This run uses the ASAP7 PDK with modified .lib files. The gates' delay, capacitance and power values were changed, so the results differ from those of the original ASAP7. The other PDK files (.lef, .gds, wire RC) are unchanged.

<file path="src/rtl/alu_stream_responder.sv">
// ---------------------------------------------------------------------------
// alu_stream_responder
//
// Purpose:
//   Accepts ALU requests (operand A, operand B, 3-bit opcode) on a
//   valid/ready channel, computes the result on the accepting edge and
//   queues it in a DEPTH-entry FIFO. Results are returned in strict order
//   on a second valid/ready channel.
//
// Ports:
//   clk         in   rising-edge clock
//   rst         in   asynchronous, active-high reset
//   req_valid   in   request present
//   req_ready   out  request can be accepted (registered, count based)
//   req_a       in   operand A [WIDTH]
//   req_b       in   operand B [WIDTH]
//   req_opcode  in   operation select [3]
//   rsp_valid   out  result present at FIFO head
//   rsp_ready   in   consumer takes the head result this cycle
//   rsp_result  out  head result [WIDTH]
//   rsp_count   out  FIFO occupancy [$clog2(DEPTH)+1]
//   rsp_flags   out  head status flags {ovf, neg, carry, zero}
//                    (only when ALU_STATUS_EN is defined)
//
// Optional feature macro: ALU_STATUS_EN
// ---------------------------------------------------------------------------
module alu_stream_responder #(
  parameter int WIDTH = 8,
  parameter int DEPTH = 4
) (
  input  logic                   clk,
  input  logic                   rst,
  input  logic                   req_valid,
  output logic                   req_ready,
  input  logic [WIDTH-1:0]       req_a,
  input  logic [WIDTH-1:0]       req_b,
  input  logic [2:0]             req_opcode,
  output logic                   rsp_valid,
  input  logic                   rsp_ready,
  output logic [WIDTH-1:0]       rsp_result,
  output logic [$clog2(DEPTH):0] rsp_count
`ifdef ALU_STATUS_EN
  ,
  output logic [3:0]             rsp_flags
`endif
);

  localparam int AW  = $clog2(DEPTH);
  localparam int SHW = $clog2(WIDTH);
  localparam logic [AW:0]   FULL_CNT = (AW+1)'(DEPTH);
  localparam logic [AW:0]   CNT_ONE  = (AW+1)'(1);
  localparam logic [AW-1:0] PTR_ONE  = AW'(1);

  // ALU datapath; shift amount uses only the low log2(WIDTH) bits of B.
  function automatic logic [WIDTH-1:0] f_alu(input logic [WIDTH-1:0] a,
                                             input logic [WIDTH-1:0] b,
                                             input logic [2:0]       op);
    logic [SHW-1:0]   sh;
    logic [WIDTH-1:0] res;
    sh = b[SHW-1:0];
    case (op)
      3'b000:  res = a + b;
      3'b001:  res = a - b;
      3'b010:  res = a & b;
      3'b011:  res = a | b;
      3'b100:  res = a ^ b;
      3'b101:  res = a << sh;
      3'b110:  res = a >> sh;
      3'b111:  res = a;
      default: res = a;
    endcase
    return res;
  endfunction

`ifdef ALU_STATUS_EN
  // Status flags {overflow, negative, carry/borrow, zero} for one result.
  function automatic logic [3:0] f_flags(input logic [WIDTH-1:0] a,
                                         input logic [WIDTH-1:0] b,
                                         input logic [2:0]       op,
                                         input logic [WIDTH-1:0] res);
    logic [WIDTH:0] sum;
    logic [WIDTH:0] shl;
    logic           carry;
    logic           ovf;
    sum   = {1'b0, a} + {1'b0, b};
    // Widened shift keeps the last bit shifted out in the top position.
    shl   = {1'b0, a} << b[SHW-1:0];
    carry = 1'b0;
    ovf   = 1'b0;
    case (op)
      3'b000: begin
        carry = sum[WIDTH];
        ovf   = (a[WIDTH-1] == b[WIDTH-1]) && (res[WIDTH-1] != a[WIDTH-1]);
      end
      3'b001: begin
        carry = (a < b);
        ovf   = (a[WIDTH-1] != b[WIDTH-1]) && (res[WIDTH-1] != a[WIDTH-1]);
      end
      3'b101: begin
        carry = shl[WIDTH];
        ovf   = 1'b0;
      end
      default: begin
        carry = 1'b0;
        ovf   = 1'b0;
      end
    endcase
    return {ovf, res[WIDTH-1], carry, (res == {WIDTH{1'b0}})};
  endfunction
`endif

  logic [WIDTH-1:0] r_mem [DEPTH];
  logic [AW-1:0]    r_wptr;
  logic [AW-1:0]    r_rptr;
  logic [AW:0]      r_count;
  logic             r_req_ready;
  logic             r_rsp_valid;
  logic [WIDTH-1:0] r_rsp_result;

  logic             w_push;
  logic             w_pop;
  logic [WIDTH-1:0] w_alu;
  logic [AW-1:0]    w_wptr_nxt;
  logic [AW-1:0]    w_rptr_nxt;
  logic [AW:0]      w_count_nxt;
  logic [WIDTH-1:0] w_head_nxt;
  logic             w_bypass;

`ifdef ALU_STATUS_EN
  logic [3:0] r_flag_mem [DEPTH];
  logic [3:0] r_rsp_flags;
  logic [3:0] w_flags;
  logic [3:0] w_head_flags_nxt;
`endif

  // Handshakes and next-state for pointers, count and head register.
  always_comb begin
    w_push      = req_valid && r_req_ready;
    w_pop       = r_rsp_valid && rsp_ready;
    w_alu       = f_alu(req_a, req_b, req_opcode);
    w_wptr_nxt  = r_wptr;
    w_rptr_nxt  = r_rptr;
    w_count_nxt = r_count;
    w_head_nxt  = {WIDTH{1'b0}};
    if (w_push) begin
      w_wptr_nxt = r_wptr + PTR_ONE;
    end else begin
      w_wptr_nxt = r_wptr;
    end
    if (w_pop) begin
      w_rptr_nxt = r_rptr + PTR_ONE;
    end else begin
      w_rptr_nxt = r_rptr;
    end
    case ({w_push, w_pop})
      2'b10:   w_count_nxt = r_count + CNT_ONE;
      2'b01:   w_count_nxt = r_count - CNT_ONE;
      default: w_count_nxt = r_count;
    endcase
    // New entry becomes the head when it lands where the read pointer goes.
    w_bypass = w_push && (r_wptr == w_rptr_nxt);
    if (w_count_nxt == {(AW+1){1'b0}}) begin
      w_head_nxt = {WIDTH{1'b0}};
    end else if (w_bypass) begin
      w_head_nxt = w_alu;
    end else begin
      w_head_nxt = r_mem[w_rptr_nxt];
    end
  end

`ifdef ALU_STATUS_EN
  // Flag computation and head-flag selection, mirroring the result path.
  always_comb begin
    w_flags          = f_flags(req_a, req_b, req_opcode, w_alu);
    w_head_flags_nxt = 4'b0000;
    if (w_count_nxt == {(AW+1){1'b0}}) begin
      w_head_flags_nxt = 4'b0000;
    end else if (w_bypass) begin
      w_head_flags_nxt = w_flags;
    end else begin
      w_head_flags_nxt = r_flag_mem[w_rptr_nxt];
    end
  end

  // Flag storage (contents need no reset) and registered head flags.
  always_ff @(posedge clk) begin
    if (w_push) begin
      r_flag_mem[r_wptr] <= w_flags;
    end
  end

  // Registered head flags, cleared by reset.
  always_ff @(posedge clk or posedge rst) begin
    if (rst) begin
      r_rsp_flags <= 4'b0000;
    end else begin
      r_rsp_flags <= w_head_flags_nxt;
    end
  end

  assign rsp_flags = r_rsp_flags;
`endif

  // Result storage; contents are don't-care after reset.
  always_ff @(posedge clk) begin
    if (w_push) begin
      r_mem[r_wptr] <= w_alu;
    end
  end

  // Pointers, occupancy and registered channel outputs.
  always_ff @(posedge clk or posedge rst) begin
    if (rst) begin
      r_wptr       <= {AW{1'b0}};
      r_rptr       <= {AW{1'b0}};
      r_count      <= {(AW+1){1'b0}};
      r_req_ready  <= 1'b0;
      r_rsp_valid  <= 1'b0;
      r_rsp_result <= {WIDTH{1'b0}};
    end else begin
      r_wptr       <= w_wptr_nxt;
      r_rptr       <= w_rptr_nxt;
      r_count      <= w_count_nxt;
      r_req_ready  <= (w_count_nxt < FULL_CNT);
      r_rsp_valid  <= (w_count_nxt != {(AW+1){1'b0}});
      r_rsp_result <= w_head_nxt;
    end
  end

  assign req_ready  = r_req_ready;
  assign rsp_valid  = r_rsp_valid;
  assign rsp_result = r_rsp_result;
  assign rsp_count  = r_count;

endmodule

</file>
<file path="config.mk">
export PLATFORM = asap7
export DESIGN_NAME = alu_stream_responder
export DESIGN_NICKNAME = d
export VERILOG_FILES = /design/src/rtl/alu_stream_responder.sv
export SDC_FILE = /design/constraint.sdc
export NUM_CORES = 1
export LEC_CHECK = 0
export ABC_AREA = 1
export BC_NLDM_LIB_FILES = /design/modified/asap7sc7p5t_AO_RVT_FF_nldm_211120.lib /design/modified/asap7sc7p5t_INVBUF_RVT_FF_nldm_220122.lib /design/modified/asap7sc7p5t_OA_RVT_FF_nldm_211120.lib /design/modified/asap7sc7p5t_SIMPLE_RVT_FF_nldm_211120.lib /design/modified/asap7sc7p5t_SEQ_RVT_FF_nldm_220123.lib
export BUFFER_PORTS_ARGS = -buffer_cell BUFx2_ASAP7_75t_R
export CAP_MARGIN = 20
export CORE_MARGIN = 2
export CORE_UTILIZATION = 50
export CORNER = BC
export DETAILED_ROUTE_END_ITERATION = 8
export MAX_ROUTING_LAYER = M5
export PLACE_DENSITY_LB_ADDON = 0.25
export SKIP_CTS_REPAIR_TIMING = 1
export SLEW_MARGIN = 20
export SYNTH_ARGS = -nofsm -noshare
export SYNTH_HDL_FRONTEND = slang
export SYNTH_SLANG_ARGS = --single-unit
export TNS_END_PERCENT = 20
</file>
<file path="constraint.sdc">
# times in ps, capacitances in fF
create_clock -name clk -period 615 [get_ports clk]
set_input_delay 123 -clock clk [delete_from_list [all_inputs] [get_ports clk]]
set_output_delay 123 -clock clk [all_outputs]
set_load 1 [all_outputs]
</file>
<file path="asap7_excerpts/config.mk">
# Excerpt of asap7/config.mk
# The design's config.mk overrides what is set with ?=.
export DONT_USE_CELLS          = *x1p*_ASAP7* *xp*_ASAP7*
export DONT_USE_CELLS          += SDF* ICG*
export IO_PLACER_H             ?= M4
export IO_PLACER_V             ?= M5
export MIN_ROUTING_LAYER       ?= M2
export MIN_CLK_ROUTING_LAYER   ?= M4
export MAX_ROUTING_LAYER       ?= M7
</file>
<file path="asap7_excerpts/tech.lef">
# Excerpt of asap7/lef/asap7_tech_1x_201209.lef
LAYER M1
  TYPE ROUTING ;
  DIRECTION VERTICAL ;
  PITCH 0.036 ;
  WIDTH 0.018 ;
END M1
LAYER M2
  TYPE ROUTING ;
  DIRECTION HORIZONTAL ;
  WIDTH 0.018 ;
  PITCH 0.045 0.036 ;
END M2
LAYER M3
  TYPE ROUTING ;
  DIRECTION VERTICAL ;
  PITCH 0.036 ;
  WIDTH 0.018 ;
END M3
LAYER M4
  TYPE ROUTING ;
  DIRECTION HORIZONTAL ;
  PITCH 0.048 ;
  WIDTH 0.024 ;
END M4
LAYER M5
  TYPE ROUTING ;
  DIRECTION VERTICAL ;
  PITCH 0.048 ;
  WIDTH 0.024 ;
END M5
LAYER M6
  TYPE ROUTING ;
  DIRECTION HORIZONTAL ;
  PITCH 0.064 ;
  WIDTH 0.032 ;
END M6
LAYER M7
  TYPE ROUTING ;
  DIRECTION VERTICAL ;
  PITCH 0.064 ;
  WIDTH 0.032 ;
  TYPE ROUTING ;
  DIRECTION VERTICAL ;
END M7
# Excerpt of asap7/lef/asap7sc7p5t_28_R_1x_220121a.lef
SITE asap7sc7p5t
  CLASS CORE ;
  SIZE 0.054 BY 0.270 ;
END asap7sc7p5t
</file>
<file path="asap7_excerpts/setRC.tcl">
# Excerpt of asap7/setRC.tcl
# kohm/um and fF/um, for estimates until the routed wires are extracted.
set_layer_rc -layer M2 -resistance 4.62311E-02 -capacitance 1.84542E-01
set_layer_rc -layer M3 -resistance 3.63251E-02 -capacitance 1.53955E-01
set_layer_rc -layer M4 -resistance 2.03083E-02 -capacitance 1.89434E-01
set_layer_rc -layer M5 -resistance 1.93005E-02 -capacitance 1.71593E-01
set_layer_rc -layer M6 -resistance 1.18619E-02 -capacitance 1.76146E-01
set_layer_rc -layer M7 -resistance 1.25311E-02 -capacitance 1.47030E-01
set_wire_rc -signal -resistance 3.23151E-02 -capacitance 1.73323E-01
set_wire_rc -clock -resistance 5.13971E-02 -capacitance 1.44549E-01
</file>
<file path="asap7_excerpts/modified/cells.lib">
/* modified .lib (not the original values) */
/* Excerpt of the modified library that the flow read. It holds, for a selection of cell families,
   the type with the most instances after synthesis of the first run. Some cells of the worst setup
   path after layout of the first run are included. Some of that path's arcs have their delay table,
   with only the index points near the path's slews and loads. Of an arc's conditions, only those
   that set its delay on the path are kept. The other tables are samples, cut to their first index
   points. All files have the units and conditions of the first. Other cells, attributes and tables
   are omitted. */
/* /design/modified/asap7sc7p5t_AO_RVT_FF_nldm_211120.lib (modified) */
library (asap7sc7p5t_AO_RVT_FF_nldm_211120) {
  delay_model : table_lookup;
  capacitive_load_unit (1,ff);
  leakage_power_unit : "1pW";
  time_unit : "1ps";
  voltage_unit : "1V";
  nom_voltage : 0.77;
  lu_table_template (delay_template_7x7_x1) {
    variable_1 : input_net_transition;
    variable_2 : total_output_net_capacitance;
  }
  power_lut_template (power_template_7x7_x1) {
    variable_1 : input_transition_time;
    variable_2 : total_output_net_capacitance;
  }
  cell (AO21x1_ASAP7_75t_R) {
    area : 0.08748;
    leakage_power () {
      value : 77.9143;
    }
    pin (Y) {
      direction : output;
      function : "(A1 * A2) + (B)";
      internal_power () {
        related_pin : "B";
        when : "(!A1 * !A2)";
        rise_power (power_template_7x7_x1) {
          index_1 ("5, 10");
          index_2 ("0.72, 1.44, 2.88");
          values ( \
            "0.181862, 0.190418, 0.197837", \
            "0.17313, 0.18017, 0.187849" \
          );
        }
      }
    }
    pin (A1) {
      direction : input;
      capacitance : 0.409205;
    }
    pin (A2) {
      direction : input;
      capacitance : 0.418554;
    }
    pin (B) {
      direction : input;
      capacitance : 0.418746;
    }
  }
  cell (AOI21x1_ASAP7_75t_R) {
    area : 0.11664;
    pin (Y) {
      direction : output;
      function : "(!A1 * !B) + (!A2 * !B)";
      timing () {
        related_pin : "A2";
        timing_sense : negative_unate;
        timing_type : combinational;
        cell_rise (delay_template_7x7_x1) {
          index_1 ("20, 40, 80, 160");
          index_2 ("0.36, 0.72, 1.44");
          values ( \
            "12.0255, 13.5482, 16.3393", \
            "15.0444, 16.8792, 20.2606", \
            "19.4762, 21.7629, 26.0428", \
            "26.4227, 29.3176, 34.7386" \
          );
        }
      }
    }
    pin (A1) {
      direction : input;
      capacitance : 0.818261;
    }
    pin (A2) {
      direction : input;
      capacitance : 0.719248;
    }
    pin (B) {
      direction : input;
      capacitance : 0.819469;
    }
  }
}
/* /design/modified/asap7sc7p5t_INVBUF_RVT_FF_nldm_220122.lib (modified) */
library (asap7sc7p5t_INVBUF_RVT_FF_nldm_211120) {
  lu_table_template (delay_template_7x7_x1) {
    variable_1 : input_net_transition;
    variable_2 : total_output_net_capacitance;
  }
  cell (BUFx2_ASAP7_75t_R) {
    area : 0.0729;
    leakage_power () {
      value : 42.6195;
    }
    pin (Y) {
      direction : output;
      function : "A";
      timing () {
        related_pin : "A";
        timing_sense : positive_unate;
        timing_type : combinational;
        cell_rise (delay_template_7x7_x1) {
          index_1 ("5, 10");
          index_2 ("2.88, 5.76, 11.52");
          values ( \
            "19.2352, 24.4436, 34.2988", \
            "21.186, 26.3976, 36.251" \
          );
        }
      }
    }
    pin (A) {
      direction : input;
      capacitance : 0.392389;
    }
  }
  cell (INVx1_ASAP7_75t_R) {
    area : 0.04374;
    leakage_power () {
      value : 15.9819;
    }
    pin (Y) {
      direction : output;
      function : "!A";
      timing () {
        related_pin : "A";
        timing_sense : negative_unate;
        timing_type : combinational;
        cell_fall (delay_template_7x7_x1) {
          index_1 ("80, 160");
          index_2 ("0.72, 1.44");
          values ( \
            "14.7397, 20.9867", \
            "17.8356, 26.1682" \
          );
        }
      }
    }
    pin (A) {
      direction : input;
      capacitance : 0.670042;
    }
  }
}
/* /design/modified/asap7sc7p5t_OA_RVT_FF_nldm_211120.lib (modified) */
library (asap7sc7p5t_OA_RVT_FF_nldm_211120) {
  lu_table_template (delay_template_7x7_x1) {
    variable_1 : input_net_transition;
    variable_2 : total_output_net_capacitance;
  }
  cell (OAI21x1_ASAP7_75t_R) {
    area : 0.11664;
    leakage_power () {
      value : 71.4282;
    }
    pin (Y) {
      direction : output;
      function : "(!A1 * !A2) + (!B)";
      timing () {
        related_pin : "A1";
        timing_sense : negative_unate;
        timing_type : combinational;
        cell_rise (delay_template_7x7_x1) {
          index_1 ("5, 10");
          index_2 ("0.72, 1.44, 2.88");
          values ( \
            "8.76771, 10.971, 15.234", \
            "10.4989, 12.6677, 16.9438" \
          );
        }
      }
    }
    pin (A1) {
      direction : input;
      capacitance : 0.904623;
    }
    pin (A2) {
      direction : input;
      capacitance : 0.787612;
    }
    pin (B) {
      direction : input;
      capacitance : 1.00659;
    }
  }
}
/* /design/modified/asap7sc7p5t_SIMPLE_RVT_FF_nldm_211120.lib (modified) */
library (asap7sc7p5t_SIMPLE_RVT_FF_nldm_250407) {
  lu_table_template (delay_template_7x7) {
    variable_1 : input_net_transition;
    variable_2 : total_output_net_capacitance;
  }
  power_lut_template (power_template_7x7) {
    variable_1 : input_transition_time;
    variable_2 : total_output_net_capacitance;
  }
  cell (AND2x2_ASAP7_75t_R) {
    area : 0.08748;
    pin (Y) {
      direction : output;
      function : "(A * B)";
      timing () {
        related_pin : "A";
        timing_sense : positive_unate;
        timing_type : combinational;
        cell_rise (delay_template_7x7) {
          index_1 ("20, 40");
          index_2 ("1.44, 2.88");
          values ( \
            "33.9, 38.8161", \
            "38.7976, 43.8108" \
          );
        }
      }
    }
    pin (A) {
      direction : input;
      capacitance : 0.378903;
    }
    pin (B) {
      direction : input;
      capacitance : 0.386597;
    }
  }
  cell (AND3x1_ASAP7_75t_R) {
    area : 0.08748;
    cell_leakage_power : 43.848;
    leakage_power () {
      value : 43.848;
    }
    pin (Y) {
      direction : output;
      function : "(A * B * C)";
    }
    pin (A) {
      direction : input;
      capacitance : 0.437726;
    }
    pin (B) {
      direction : input;
      capacitance : 0.410339;
    }
    pin (C) {
      direction : input;
      capacitance : 0.432429;
    }
  }
  cell (FAx1_ASAP7_75t_R) {
    area : 0.20412;
    cell_leakage_power : 126.524;
    leakage_power () {
      value : 126.524;
    }
    pin (CON) {
      direction : output;
      function : "(!A * !B) + (!A * !CI) + (!B * !CI)";
      timing () {
        related_pin : "CI";
        timing_sense : negative_unate;
        timing_type : combinational;
        when : "(!A * B)";
        cell_rise (delay_template_7x7) {
          index_1 ("40, 80, 160, 320");
          index_2 ("1.44, 2.88");
          values ( \
            "52.4808, 67.7661", \
            "68.1388, 87.9222", \
            "89.6597, 115.227", \
            "120.466, 153.449" \
          );
        }
      }
    }
    pin (SN) {
      direction : output;
      function : "(A * B * !CI) + (A * !B * CI) + (!A * B * CI) + (!A * !B * !CI)";
    }
    pin (A) {
      direction : input;
      capacitance : 1.98198;
    }
    pin (B) {
      direction : input;
      capacitance : 2.17472;
    }
    pin (CI) {
      direction : input;
      capacitance : 1.60175;
    }
  }
  cell (NAND2x1_ASAP7_75t_R) {
    area : 0.08748;
    cell_leakage_power : 53.3066;
    leakage_power () {
      value : 53.3066;
    }
    pin (Y) {
      direction : output;
      function : "(!A) + (!B)";
      timing () {
        related_pin : "B";
        timing_sense : negative_unate;
        timing_type : combinational;
        cell_fall (delay_template_7x7) {
          index_1 ("40, 80");
          index_2 ("0.72, 1.44");
          values ( \
            "12.349, 16.8207", \
            "14.3746, 20.1516" \
          );
        }
      }
      internal_power () {
        related_pin : "B";
        rise_power (power_template_7x7) {
          index_1 ("5, 10, 20");
          index_2 ("0.72, 1.44, 2.88");
          values ( \
            "0.305611, 0.334131, 0.360227", \
            "0.278735, 0.303479, 0.332261", \
            "0.269234, 0.284037, 0.303896" \
          );
        }
      }
    }
    pin (A) {
      direction : input;
      capacitance : 0.733706;
    }
    pin (B) {
      direction : input;
      capacitance : 0.734774;
    }
  }
  cell (NOR2x1_ASAP7_75t_R) {
    area : 0.08748;
    cell_leakage_power : 31.1936;
    leakage_power () {
      value : 31.1936;
    }
    pin (Y) {
      direction : output;
      function : "(!A * !B)";
    }
    pin (A) {
      direction : input;
      capacitance : 0.980496;
    }
    pin (B) {
      direction : input;
      capacitance : 0.993771;
    }
  }
  cell (NOR2x2_ASAP7_75t_R) {
    area : 0.1458;
    pin (Y) {
      direction : output;
      function : "(!A * !B)";
      timing () {
        related_pin : "A";
        timing_sense : negative_unate;
        timing_type : combinational;
        cell_fall (delay_template_7x7) {
          index_1 ("10, 20, 40");
          index_2 ("5.76, 11.52");
          values ( \
            "21.9954, 32.8866", \
            "27.0206, 37.9928", \
            "34.9235, 47.985" \
          );
        }
      }
    }
    pin (A) {
      direction : input;
      capacitance : 1.89748;
    }
    pin (B) {
      direction : input;
      capacitance : 2.00392;
    }
  }
  cell (OR2x2_ASAP7_75t_R) {
    area : 0.08748;
    cell_leakage_power : 49.1275;
    leakage_power () {
      value : 49.1275;
    }
    pin (Y) {
      direction : output;
      function : "(A) + (B)";
      timing () {
        related_pin : "A";
        timing_sense : positive_unate;
        timing_type : combinational;
        cell_rise (delay_template_7x7) {
          index_1 ("5, 10, 20");
          index_2 ("1.44, 2.88");
          values ( \
            "24.2823, 28.2863", \
            "26.9355, 30.9291", \
            "31.936, 35.9295" \
          );
        }
      }
    }
    pin (A) {
      direction : input;
      capacitance : 0.522448;
    }
    pin (B) {
      direction : input;
      capacitance : 0.520558;
    }
  }
  cell (TIEHIx1_ASAP7_75t_R) {
    area : 0.04374;
    cell_leakage_power : 0.544853;
    leakage_power () {
      value : 0.544853;
    }
    pin (H) {
      direction : output;
      function : "1";
    }
  }
  cell (XOR2x2_ASAP7_75t_R) {
    area : 0.16038;
    cell_leakage_power : 137.216;
    leakage_power () {
      value : 137.216;
    }
    pin (Y) {
      direction : output;
      function : "(A * !B) + (!A * B)";
      timing () {
        related_pin : "A";
        timing_sense : non_unate;
        timing_type : combinational;
        cell_rise (delay_template_7x7) {
          index_1 ("10, 20, 40");
          index_2 ("1.44, 2.88");
          values ( \
            "29.7045, 32.8354", \
            "32.7901, 35.9236", \
            "37.3524, 40.4612" \
          );
        }
      }
    }
    pin (A) {
      direction : input;
      capacitance : 0.796661;
    }
    pin (B) {
      direction : input;
      capacitance : 0.865392;
    }
  }
}
/* /design/modified/asap7sc7p5t_SEQ_RVT_FF_nldm_220123.lib (modified) */
library (asap7sc7p5t_SEQ_RVT_FF_nldm_220123) {
  lu_table_template (delay_template_7x7) {
    variable_1 : input_net_transition;
    variable_2 : total_output_net_capacitance;
  }
  power_lut_template (passive_power_template_7x1) {
    variable_1 : input_transition_time;
  }
  cell (DFFHQNx1_ASAP7_75t_R) {
    area : 0.2916;
    leakage_power () {
      value : 114.53;
    }
    pin (QN) {
      direction : output;
      function : "IQN";
      timing () {
        related_pin : "CLK";
        timing_sense : non_unate;
        timing_type : rising_edge;
        cell_rise (delay_template_7x7) {
          index_1 ("5, 10");
          index_2 ("0.72, 1.44, 2.88");
          values ( \
            "63.1217, 69.3512, 79.5365", \
            "66.063, 72.2181, 82.415" \
          );
        }
      }
    }
    pin (CLK) {
      direction : input;
      capacitance : 0.365407;
      internal_power () {
        when : "(!D * !QN)";
        fall_power (passive_power_template_7x1) {
          index_1 ("5, 10");
          values ( \
            "1.26279, 1.2526" \
          );
        }
      }
    }
    pin (D) {
      direction : input;
      capacitance : 0.434945;
    }
    ff (IQN,IQNN) {
      clocked_on : "CLK";
      next_state : "!D";
    }
  }
}
</file>
The following results are with the modified .lib, not the original.
The excerpt's cells in the synthesized netlist of the first run
Instances and area: INVx1 (number 91, area 3.980 µm²); NAND2x1 (number 80, area 6.998 µm²); AO21x1 (number 73, area 6.386 µm²); OAI21x1 (number 54, area 6.299 µm²); DFFHQNx1 (number 32, area 9.331 µm²); NOR2x1 (number 24, area 2.100 µm²); AOI21x1 (number 20, area 2.333 µm²); BUFx2 (number 19, area 1.385 µm²); XOR2x2 (number 11, area 1.764 µm²); NOR2x2 (number 6, area 0.875 µm²); AND3x1 (number 4, area 0.350 µm²); FAx1 (number 3, area 0.612 µm²); AND2x2 (number 3, area 0.262 µm²); OR2x2 (number 3, area 0.262 µm²); TIEHIx1 (number 1, area 0.044 µm²); types not in the excerpt (23) (number 100, area 16.548 µm²); total (number 524, area 59.530 µm²).

Cell delays on the worst setup path of the routed design of the first run
Extracted parasitics: loads include the wires, and delays are computed at the effective capacitance, not at the whole load.

Kind: input -> register. Arrival at the input port: 123.0 ps.

Arc by arc: BUFx2 (arc A to Y, edges rise to rise, wire delay to the input 0.0 ps, input slew 0.1 ps, load 5.94 fF, cell delay 22.6 ps); NOR2x2 (arc A to Y, edges rise to fall, wire delay to the input 0.6 ps, input slew 26.8 ps, load 6.51 fF, cell delay 30.8 ps); NAND2x2 (arc B to Y, edges fall to rise, wire delay to the input 0.6 ps, input slew 39.1 ps, load 8.79 fF, cell delay 37.4 ps); NAND2x1 (arc B to Y, edges rise to fall, wire delay to the input 0.3 ps, input slew 49.5 ps, load 0.88 fF, cell delay 13.9 ps); XOR2x2 (arc A to Y, edges fall to rise, wire delay to the input 0.0 ps, input slew 19.3 ps, load 2.22 fF, cell delay 34.2 ps); FAx1 (arc B to CON, edges rise to fall, wire delay to the input 0.1 ps, input slew 13.8 ps, load 3.63 fF, cell delay 50.2 ps); FAx1 (arc CI to CON, edges fall to rise, wire delay to the input 0.4 ps, input slew 86.8 ps, load 2.58 fF, cell delay 86.0 ps); INVx1 (arc A to Y, edges rise to fall, wire delay to the input 0.2 ps, input slew 113.1 ps, load 0.93 fF, cell delay 18.1 ps); NAND3x1 (arc C to Y, edges fall to rise, wire delay to the input 0.1 ps, input slew 27.5 ps, load 1.40 fF, cell delay 27.5 ps); AND2x2 (arc A to Y, edges rise to rise, wire delay to the input 0.1 ps, input slew 29.6 ps, load 0.69 fF, cell delay 33.7 ps); AOI211x1 (arc A1 to Y, edges rise to fall, wire delay to the input 0.1 ps, input slew 13.7 ps, load 4.51 fF, cell delay 36.1 ps); AOI21x1 (arc A2 to Y, edges fall to rise, wire delay to the input 0.6 ps, input slew 67.5 ps, load 0.51 fF, cell delay 19.0 ps).

Arrival: 535.5 ps. Data required time: 643.4 ps. Path slack: 107.9 ps.

The following results are with the modified .lib, not the original.
==> results of run 1 <==
-- critical path: cells and delay by family --
kind	cells	cell delay, ps
AND/OR/NAND/NOR	5	143
adder cells (fa/ha/maj)	2	136
AO/OA/AOI/OAI	2	55
buffers and inverters	2	41
XOR/XNOR	1	34
-- area by class of cell --
cell class	count	area, sq um
Timing Repair Buffer	37	2.726
Tap cell	78	2.274
Clock buffer	8	0.9769
Inverter	100	4.549
Sequential cell	49	15.78
Fill cell	624	50.37
Multi-Input combinational cell	348	36.87
Tie cell	17	0.7436
-- final timing paths --
path	depth (start not counted)	slack (ps)	from	to
hold / removal	2	68	r_mem[3][2]	r_mem[3][2]
setup reg to reg	14	209	req_ready	rsp_result[4]
setup / recovery	12	108	req_opcode[2]	rsp_result[3]
hold reg to reg	2	68	r_mem[3][2]	r_mem[3][2]
min in group asynchronous	2	72	rst	rsp_result[4]
max in group asynchronous	2	517	rst	rsp_result[7]
-- per-stage QoR --
step	power [mW]	util [%]	hold slack (ps)
3_5_place_dp	0.9185	55.07	67.13
3_3_place_gp	0.9137	55.07	66.68
4_1_cts	0.9815	55.93	68.00
5_1_grt	1.009	55.93	71.20
6_report	0.9783	55.93	68.03
2_1_floorplan	0.8699	-	65.27
-- sequential cells by signal, summed over array words and instances (netlist names) --
register and count:
req_ready 1, r_rptr 2, rsp_result 8, rsp_valid 1, r_mem 32, r_wptr 2
rsp_count 3
-- cell families (layout without fill, tap and decap cells) --
| kind of cell | count (synthesis) | in the layout |
|---|---|---|
| other | 1 | 17 |
| XOR/XNOR | 13 | 13 |
| AO/OA/AOI/OAI | 187 | 187 |
| AND/OR/NAND/NOR | 145 | 145 |
| flip-flops | 49 | 49 |
| buffers and inverters | 126 | 145 |
| adder cells (fa/ha/maj) | 3 | 3 |
-- metal layers --
layer | global-route usage [%] | vias to the layer above
M3 | 14.30 | 222
M1 | - | 1718
M6 | - | 0
M7 | - | -
M2 | 14.19 | 2337
M5 | 1.244 | 0
M4 | 1.443 | 14
-- power by group --
part           internal [mW]  switching (mW)
clock                 0.0404          0.0295
combinational          0.294           0.190
sequential             0.394          0.0305
-- cells in the final DEF, fill, tap and decap left out, drive strengths merged, types with 2 or more instances in the layout --
| cell | netlist | layout |
|---|---|---|
| AND3 | 4 | 4 |
| AO22 | 3 | 3 |
| OA21 | 21 | 21 |
| AND2 | 4 | 4 |
| NAND3 | 9 | 9 |
| OR3 | 2 | 2 |
| XOR2 | 13 | 13 |
| AOI211 | 2 | 2 |
| NAND2 | 88 | 88 |
| OR4 | 2 | 2 |
| NOR2 | 30 | 30 |
| OAI21 | 54 | 54 |
| BUF | 26 | 45 |
| AO21 | 73 | 73 |
| OA211 | 6 | 6 |
| INV | 100 | 100 |
| TIEHI | 1 | 17 |
| AOI21 | 20 | 20 |
| FA | 3 | 3 |
| NOR3 | 2 | 2 |
| AOI22 | 4 | 4 |
| OAI22 | 2 | 2 |
| DFFASRHQN | 17 | 17 |
| DFFHQN | 32 | 32 |
| OR2 | 3 | 3 |
==> impl_metrics.ini, run 1 <==
[placed_design]
dpl_cell_area_sq_um = 62.94
hpwl_um = 959.9
dp.cells = 629
place.gp.congestion = 0.5835
portBuffers = 35
pre_cts_ws_ps = 51.18

[synth]
ys_types = 38
synth_top_area_share_pct = 15.67
yosys.area_share.simple_pct = 24.20
synth_area_sq_um = 59.53
yosysMostFrequentCell = INVx1
synth-adder-area-share_pct = 1.029
synth.avg_cell_area_sq_um = 0.1136
synth.top_cells.by_area = DFFHQNx1 (16%), NAND2x1 (12%), DFFASRHQNx1 (11%)
synth_xor_area_share_pct = 3.551
synth_cells = 524
synthFlopType = DFFHQNx1
synthArstFlopShare_pct = 34.69
synth_comb_area_leader = compound AO/OA/AOI/OAI gates
synth_compound_area_share_pct = 33.16
synthTopCellsByCount = INVx1 (91), NAND2x1 (80), AO21x1 (73), OAI21x1 (54), DFFHQNx1 (32)
yosysTopAreaCell = DFFHQNx1
ys_warn_count = 1
ys_seq_area_share_pct = 26.50
yosys_register_bits = 49

[routing]
vias = 4291
wl_per_cell_um = 1.884
top_layer = M5
drt-total-wl_um = 1200
viasPerCell = 6.736
wl_m3_um = 630
m2_length_um = 448
ant_nets = 0
drt-initial-drc-count = 90
route.detailed.drc = 0
drt_pass1_iterations = 3
wl_m4_um = 102

[sta]
tightest_slew_ps = 173.3
skew_ps = 2.352
rsz0062_at_grt = false
max_slew_margin_pct = 45.86
fin_crit_ps = 507.1
report.final.slew_viol_count = 0
hold_violations = 0
setup_viol = 0
finalCritPeriodShare_pct = 82.45
setup_tns_ps = 0
max_clock_freq_mhz = 1972
setup_slack_ps = 107.9

[layout]
nNetsFinal = 584
areaGrowthSynthToFinish_pct = 7.372
drive_gt1_share_pct = 20.21
final_area_sq_um = 63.92
stdcell_count = 637
antenna_cells = 0

[grt]
grt_pass1_wl_um = 1951
track_usage_pct = 8.456
grt_start_max_net_pins = 20
grt_pass1_vias = 3994
grt-ovfl-total = 0

[critical_path]
crit_chain = BUFx2, NOR2x2, NAND2x2, NAND2x1, XOR2x2, FAx1, FAx1, INVx1, NAND3x1, AND2x2, AOI211x1, AOI21x1
slowest_delay_ps = 86
cpMostUsedCell = FAx1
worstPathArrival_ps = 536
critPathLaunchType = input pin
endpoint_kind = flip-flop
cp_max_fo = 10
worst_path_max_delay_cell = FAx1
criticalPathCategory = input pin to flip-flop
crit_required_ps = 643

[run]
maxCapViolCount = 0

[clock_network]
cts_max_level = 2
cts_tree = built
clk_pin_slew_ps = 20
clockBufferDepth = 2
cts_made_buffers = 5
cts_num_sinks = 49
root_buffer = BUFx4
clock_latency_ps = 52

[power_and_ir_drop]
ir_drop_uv = 8063
p_leak_nw = 25.88
powerDensity_mw_per_mm2 = 15300

[status]
status = finished, final reports clean

[floorplanning]
initial_utilization_pct = 52.09
core_sq_um = 114.3
rows = 39
die_area_sq_um = 222.3
num_io_pins = 36
fp.dieW_um = 14.91
die_h_um = 14.91

[hold_path]
hold_path.class = flip-flop to flip-flop
Note: power is estimated with default switching activity, not from simulation.
==> run 2, diff against run 1 <==
--- a/config.mk
+++ b/config.mk
@@ -5,7 +5,7 @@
 export SDC_FILE = /design/constraint.sdc
 export NUM_CORES = 1
 export LEC_CHECK = 0
-export ABC_AREA = 1
+export ABC_AREA = 0
 export BC_NLDM_LIB_FILES = /design/modified/asap7sc7p5t_AO_RVT_FF_nldm_211120.lib /design/modified/asap7sc7p5t_INVBUF_RVT_FF_nldm_220122.lib /design/modified/asap7sc7p5t_OA_RVT_FF_nldm_211120.lib /design/modified/asap7sc7p5t_SIMPLE_RVT_FF_nldm_211120.lib /design/modified/asap7sc7p5t_SEQ_RVT_FF_nldm_220123.lib
 export BUFFER_PORTS_ARGS = -buffer_cell BUFx2_ASAP7_75t_R
 export CAP_MARGIN = 20
==> constraint.sdc (replaced) <==
# times in ps, capacitances in fF
create_clock -name clk -period 460 [get_ports clk]
set_input_delay 92 -clock clk [delete_from_list [all_inputs] [get_ports clk]]
set_output_delay 92 -clock clk [all_outputs]
set_load 1 [all_outputs]
The following results are with the modified .lib, not the original.
==> run 2 against run 1 <==
- hold slack worse by 29 ps
- synthesized cell count shrank 11%
- first-iteration DRC count rose by 74%
- critical path type unchanged
==> impl_metrics.ini, run 2 <==
[layout]
nFillCells = 582
max_flop_register = r_mem
largest_reg_flops = 32
final_cell_mix = INVx1 (51), AO21x1 (43), BUFx2 (42)
utilization_pct = 56.48
nNetsFinal = 530
multiInputGateArea_sq_um = 34.48
areaGrowthSynthToFinish_pct = 9.063
drive_gt1_share_pct = 45.54
final_common_cell = INVx1
antenna_cells = 0
seqCellArea_sq_um = 15.78

[floorplanning]
initial_utilization_pct = 51.79
num_io_pins = 36
core_sq_um = 107.5
rows = 38
die_h_um = 14.55
die_area_sq_um = 211.7
fp.dieW_um = 14.55

[synth]
synth_top_area_share_pct = 16.76
ys_types = 38
yosysTopAreaCell = DFFHQNx1
yosysMostFrequentCell = INVx1
yosys_register_bits = 49
ys_warn_count = 1
synthArstFlopShare_pct = 34.69
synthFlopType = DFFHQNx1
synth.top_cells.by_area = DFFHQNx1 (17%), DFFASRHQNx1 (12%), OA211x2 (8.6%)
synth_cells = 464
synth_area_sq_um = 55.67
synthTopCellsByCount = INVx1 (51), AO21x1 (43), OA211x2 (41), BUFx2 (39)
ys_seq_area_share_pct = 28.34
synth.avg_cell_area_sq_um = 0.1200

[clock_network]
cts_tree = built
cts_num_sinks = 49
root_buffer = BUFx2
clk_pin_slew_ps = 29
cts_max_level = 2
clock_latency_ps = 46
cts_made_buffers = 5
clockBufferDepth = 2

[grt]
grt_start_max_net_pins = 21
grt-ovfl-total = 0
grt_pass1_vias = 3679
grt_pass1_wl_um = 1793
track_usage_pct = 8.107

[routing]
drt-initial-drc-count = 157
ant_nets = 0
wl_per_cell_um = 1.912
vias = 4112
viasPerCell = 7.077
route.detailed.drc = 0
drt-total-wl_um = 1111
drt_pass1_iterations = 3

[sta]
tightest_slew_ps = 133.8
fin_crit_ps = 443.9
hold_slack_ps = 39.32
hold_violations = 0
max_clock_freq_mhz = 2253
setup_slack_ps = 16.09
rsz0062_at_grt = false
max_slew_margin_pct = 58.20
setup_tns_ps = 0
finalCritPeriodShare_pct = 96.50
report.final.slew_viol_count = 0
skew_ps = 3.533
setup_viol = 0

[placed_design]
pre_cts_ws_ps = -35.40
portBuffers = 35
hpwl_um = 862.6
place.gp.congestion = 0.5952

[critical_path]
timing.rr.end = rsp_result[7]
rr_worst_depth = 10
cp_max_fo = 5
criticalPathCategory = input pin to flip-flop
crit_required_ps = 483
worstReg2RegStart = rsp_valid
worstPathArrival_ps = 467
endpoint_kind = flip-flop
rrSetupSlack_ps = 49
critPathLaunchType = input pin

[power_and_ir_drop]
ir_drop_uv = 10130
powerDensity_mw_per_mm2 = 23170
p_leak_nw = 26.76
power.total_mw = 1.407

[run]
maxCapViolCount = 0

[hold_path]
hold_path.class = input pin to async pin

[status]
status = finished, final reports clean
## run 2: changes by cell type after synthesis, moves of 20 or more
cell     change
NAND2x1     -43
OA211x2     +35
AO21x1      -30
INVx1       -40
BUFx2       +20
AND2x2      +27
OR3x1       +23
OAI21x1     -54
## run 2: layout make-up
type / count / share of cell area, %
Inverter: 53 / 3.915
Tap cell: 76 / 3.650
Multi-Input combinational cell: 320 / 56.80
Timing Repair Buffer: 58 / 7.517
Clock buffer: 7 / 0.8405
Clock inverter: 1 / 0.07205
Sequential cell: 49 / 25.98
Tie cell: 17 / 1.225
## run 2: where the power goes
part	total [mW]	switching, mW	internal (mW)
clock network	0.0584	0.0364	0.0220
logic	0.778	0.207	0.572
registers	0.570	0.0400	0.530
## run 2: cells by family after synthesis
group                    share of synthesized area (%)
adder cells (fa/ha/maj)                          1.807
XOR/XNOR                                         8.381
buffers and inverters                            9.743
AO/OA/AOI/OAI                                    29.99
AND/OR/NAND/NOR                                  21.66
other                                          0.07858
flip-flops                                       28.34
## run 2: how the worst max path moves through the flow
stage,from,end,slack (ps),depth (start not counted)
3_5_place_dp,req_opcode[2],rsp_result[5],-35,12
2_1_floorplan,req_opcode[2],rsp_result[5],-60,14
4_1_cts,req_opcode[2],rsp_result[5],17,12
6_report,req_opcode[2],rsp_result[5],16,12
5_1_grt,req_opcode[2],rsp_result[5],4,12
3_3_place_gp,req_opcode[2],rsp_result[5],-29,12
## run 2: per-layer routing
metal | GRT usage, % | vias to the layer above | routed length [um]
M1 | - | 1655 | -
M7 | - | - | 0
M2 | 13.41 | 2231 | 417
M3 | 13.83 | 207 | 578
M4 | 1.357 | 19 | 91
M5 | 1.255 | 0 | 25
M6 | - | 0 | 0
## run 2: per-stage QoR
| stage | cells | cell area [sq um] |
|---|---|---|
| 2_1_floorplan | 480 | 56.85 |
| 3_3_place_gp | 573 | 60.16 |
| 3_5_place_dp | 573 | 60.16 |
| 4_1_cts | 581 | 60.71 |
| 5_1_grt | 581 | 60.71 |
| 6_report | 581 | 60.71 |
## run 2: worst max-delay path, stage by stage
cell and delay [ps]:
BUFx2 18, NOR2x2 13, AO21x1 22, XNOR2x2 27, FAx1 40, FAx1 58, INVx1 24, MAJx2 48
MAJx2 44, XOR2x2 29, AO21x1 23, OA211x2 26
==> run 3, diff against run 2 <==
--- a/config.mk
+++ b/config.mk
@@ -10,7 +10,7 @@
 export BUFFER_PORTS_ARGS = -buffer_cell BUFx2_ASAP7_75t_R
 export CAP_MARGIN = 20
 export CORE_MARGIN = 2
-export CORE_UTILIZATION = 50
+export CORE_UTILIZATION = 30
 export CORNER = BC
 export DETAILED_ROUTE_END_ITERATION = 8
 export MAX_ROUTING_LAYER = M5
The following results are with the modified .lib, not the original.
==> run 3 against run 2 <==
- die area is 47% higher
- routed wire length increased by 9.9%
- via count up 0.15%
- cell count up 4.8%
- clock skew shrank 1.2 ps
==> impl_metrics.ini, run 3 (synthesis gave the netlist of run 2 again) <==
[grt]
track_usage_pct = 6.188
grt_pass1_vias = 3726
grt_pass1_wl_um = 1918
grt-ovfl-total = 0
grt_start_max_net_pins = 21

[clock_network]
cts_tree = built
cts_max_level = 2
cts_num_sinks = 49
clock_latency_ps = 51
clk_pin_slew_ps = 22
clockBufferDepth = 2
cts_made_buffers = 5
root_buffer = BUFx4

[layout]
nNetsFinal = 536
largest_reg_flops = 32
max_flop_register = r_mem
final_cell_mix = INVx1 (50), AO21x1 (43), OA211x2 (41)
drive_gt1_share_pct = 46.38
final_common_cell = INVx1
areaGrowthSynthToFinish_pct = 11.53
utilization_pct = 34.62
stdcell_count = 609
antenna_cells = 0

[power_and_ir_drop]
ir_drop_uv = 5246
power.total_mw = 1.439
powerDensity_mw_per_mm2 = 23180
p_leak_nw = 27.10

[critical_path]
critPathLaunchType = input pin
crit_chain = BUFx2, NOR2x2, AO21x1, XNOR2x2, FAx1, FAx1, INVx1, MAJx2, MAJx2, XOR2x2, AO21x1, OA211x2
criticalPathCategory = input pin to flip-flop
slowest_delay_ps = 56
rr_worst_depth = 10
cp_max_fo = 5
timing.rr.end = rsp_result[2]
endpoint_kind = flip-flop
worst_path_max_delay_cell = FAx1
rrSetupSlack_ps = 47
worstReg2RegStart = rsp_valid
crit_required_ps = 490
worstPathArrival_ps = 467

[placed_design]
dp.cells = 601
portBuffers = 35
pre_cts_ws_ps = -37.20
place.gp.congestion = 0.5652
hpwl_um = 919.8

[routing]
viasPerCell = 6.762
drt-total-wl_um = 1221
drt-initial-drc-count = 94
wl_per_cell_um = 2.005
ant_nets = 0
drt_pass1_iterations = 4
route.detailed.drc = 0
vias = 4118

[floorplanning]
core_sq_um = 179.3
die_h_um = 17.62
initial_utilization_pct = 31.04
fp.dieW_um = 17.62
rows = 49
num_io_pins = 36
die_area_sq_um = 310.5

[sta]
setup_viol = 0
fin_crit_ps = 436.7
setup_slack_ps = 23.33
max_slew_margin_pct = 59.23
hold_slack_ps = 37.56
skew_ps = 2.284
finalCritPeriodShare_pct = 94.93
report.final.slew_viol_count = 0
tightest_slew_ps = 130.5
rsz0062_at_grt = false
hold_violations = 0
max_clock_freq_mhz = 2290

[run]
maxCapViolCount = 0

[status]
status = finished, final reports clean

[hold_path]
hold_path.class = input pin to async pin
[run 3: cell types whose count changed in the layout (fill, tap and decap cells not counted), sizes merged]
cell,before,now
BUF,65,71
[run 3: cell type report]
class / instances / area [sq um]
flip-flops and latches: 49 / 15.78
repair buffers: 64 / 5.088
clock buffers: 7 / 0.6998
clock inverters: 1 / 0.05832
inverters: 53 / 2.377
multi-input cells: 320 / 34.48
well taps: 98 / 2.858
tie cells: 17 / 0.7436
fillers: 882 / 117.2
[run 3: power by group]
group	switching (mW)	internal, mW
registers	0.0400	0.530
logic	0.214	0.579
clock network	0.0389	0.0368
total	0.293	1.15
[run 3: routing by layer]
layer	track usage, %	vias up	routed length, um
M7	-	-	0
M2	11.13	2262	530
M3	9.723	179	583
M6	-	0	0
M5	0.6697	0	9
M4	1.416	10	98
M1	-	1667	-
[run 3: how the worst max path moves through the flow]
stage,slack [ps],depth (start not counted),startpoint,endpoint
after CTS,22,12,req_opcode[2],rsp_result[5]
after global placement,-34,12,req_opcode[2],rsp_result[5]
after global routing,10,12,req_opcode[2],rsp_result[5]
after detailed placement,-37,12,req_opcode[2],rsp_result[5]
final,23,12,req_opcode[2],rsp_result[5]
after floorplan,-60,14,req_opcode[2],rsp_result[5]
[run 3: worst max-delay path, delay by kind of cell]
kind            cells  cell delay, ps
xor+xnor            2              56
buf+inv             2              42
fa+ha+maj           4             187
compound gates      3              74
simple gates        1              13
[run 3: through the flow]
step	cell area, sq um	TNS (ps)
after floorplan	56.85	-452.9
after global placement	61.32	-298.1
after detailed placement	61.32	-330.9
after CTS	62.08	0
after global routing	62.08	0
final	62.08	0
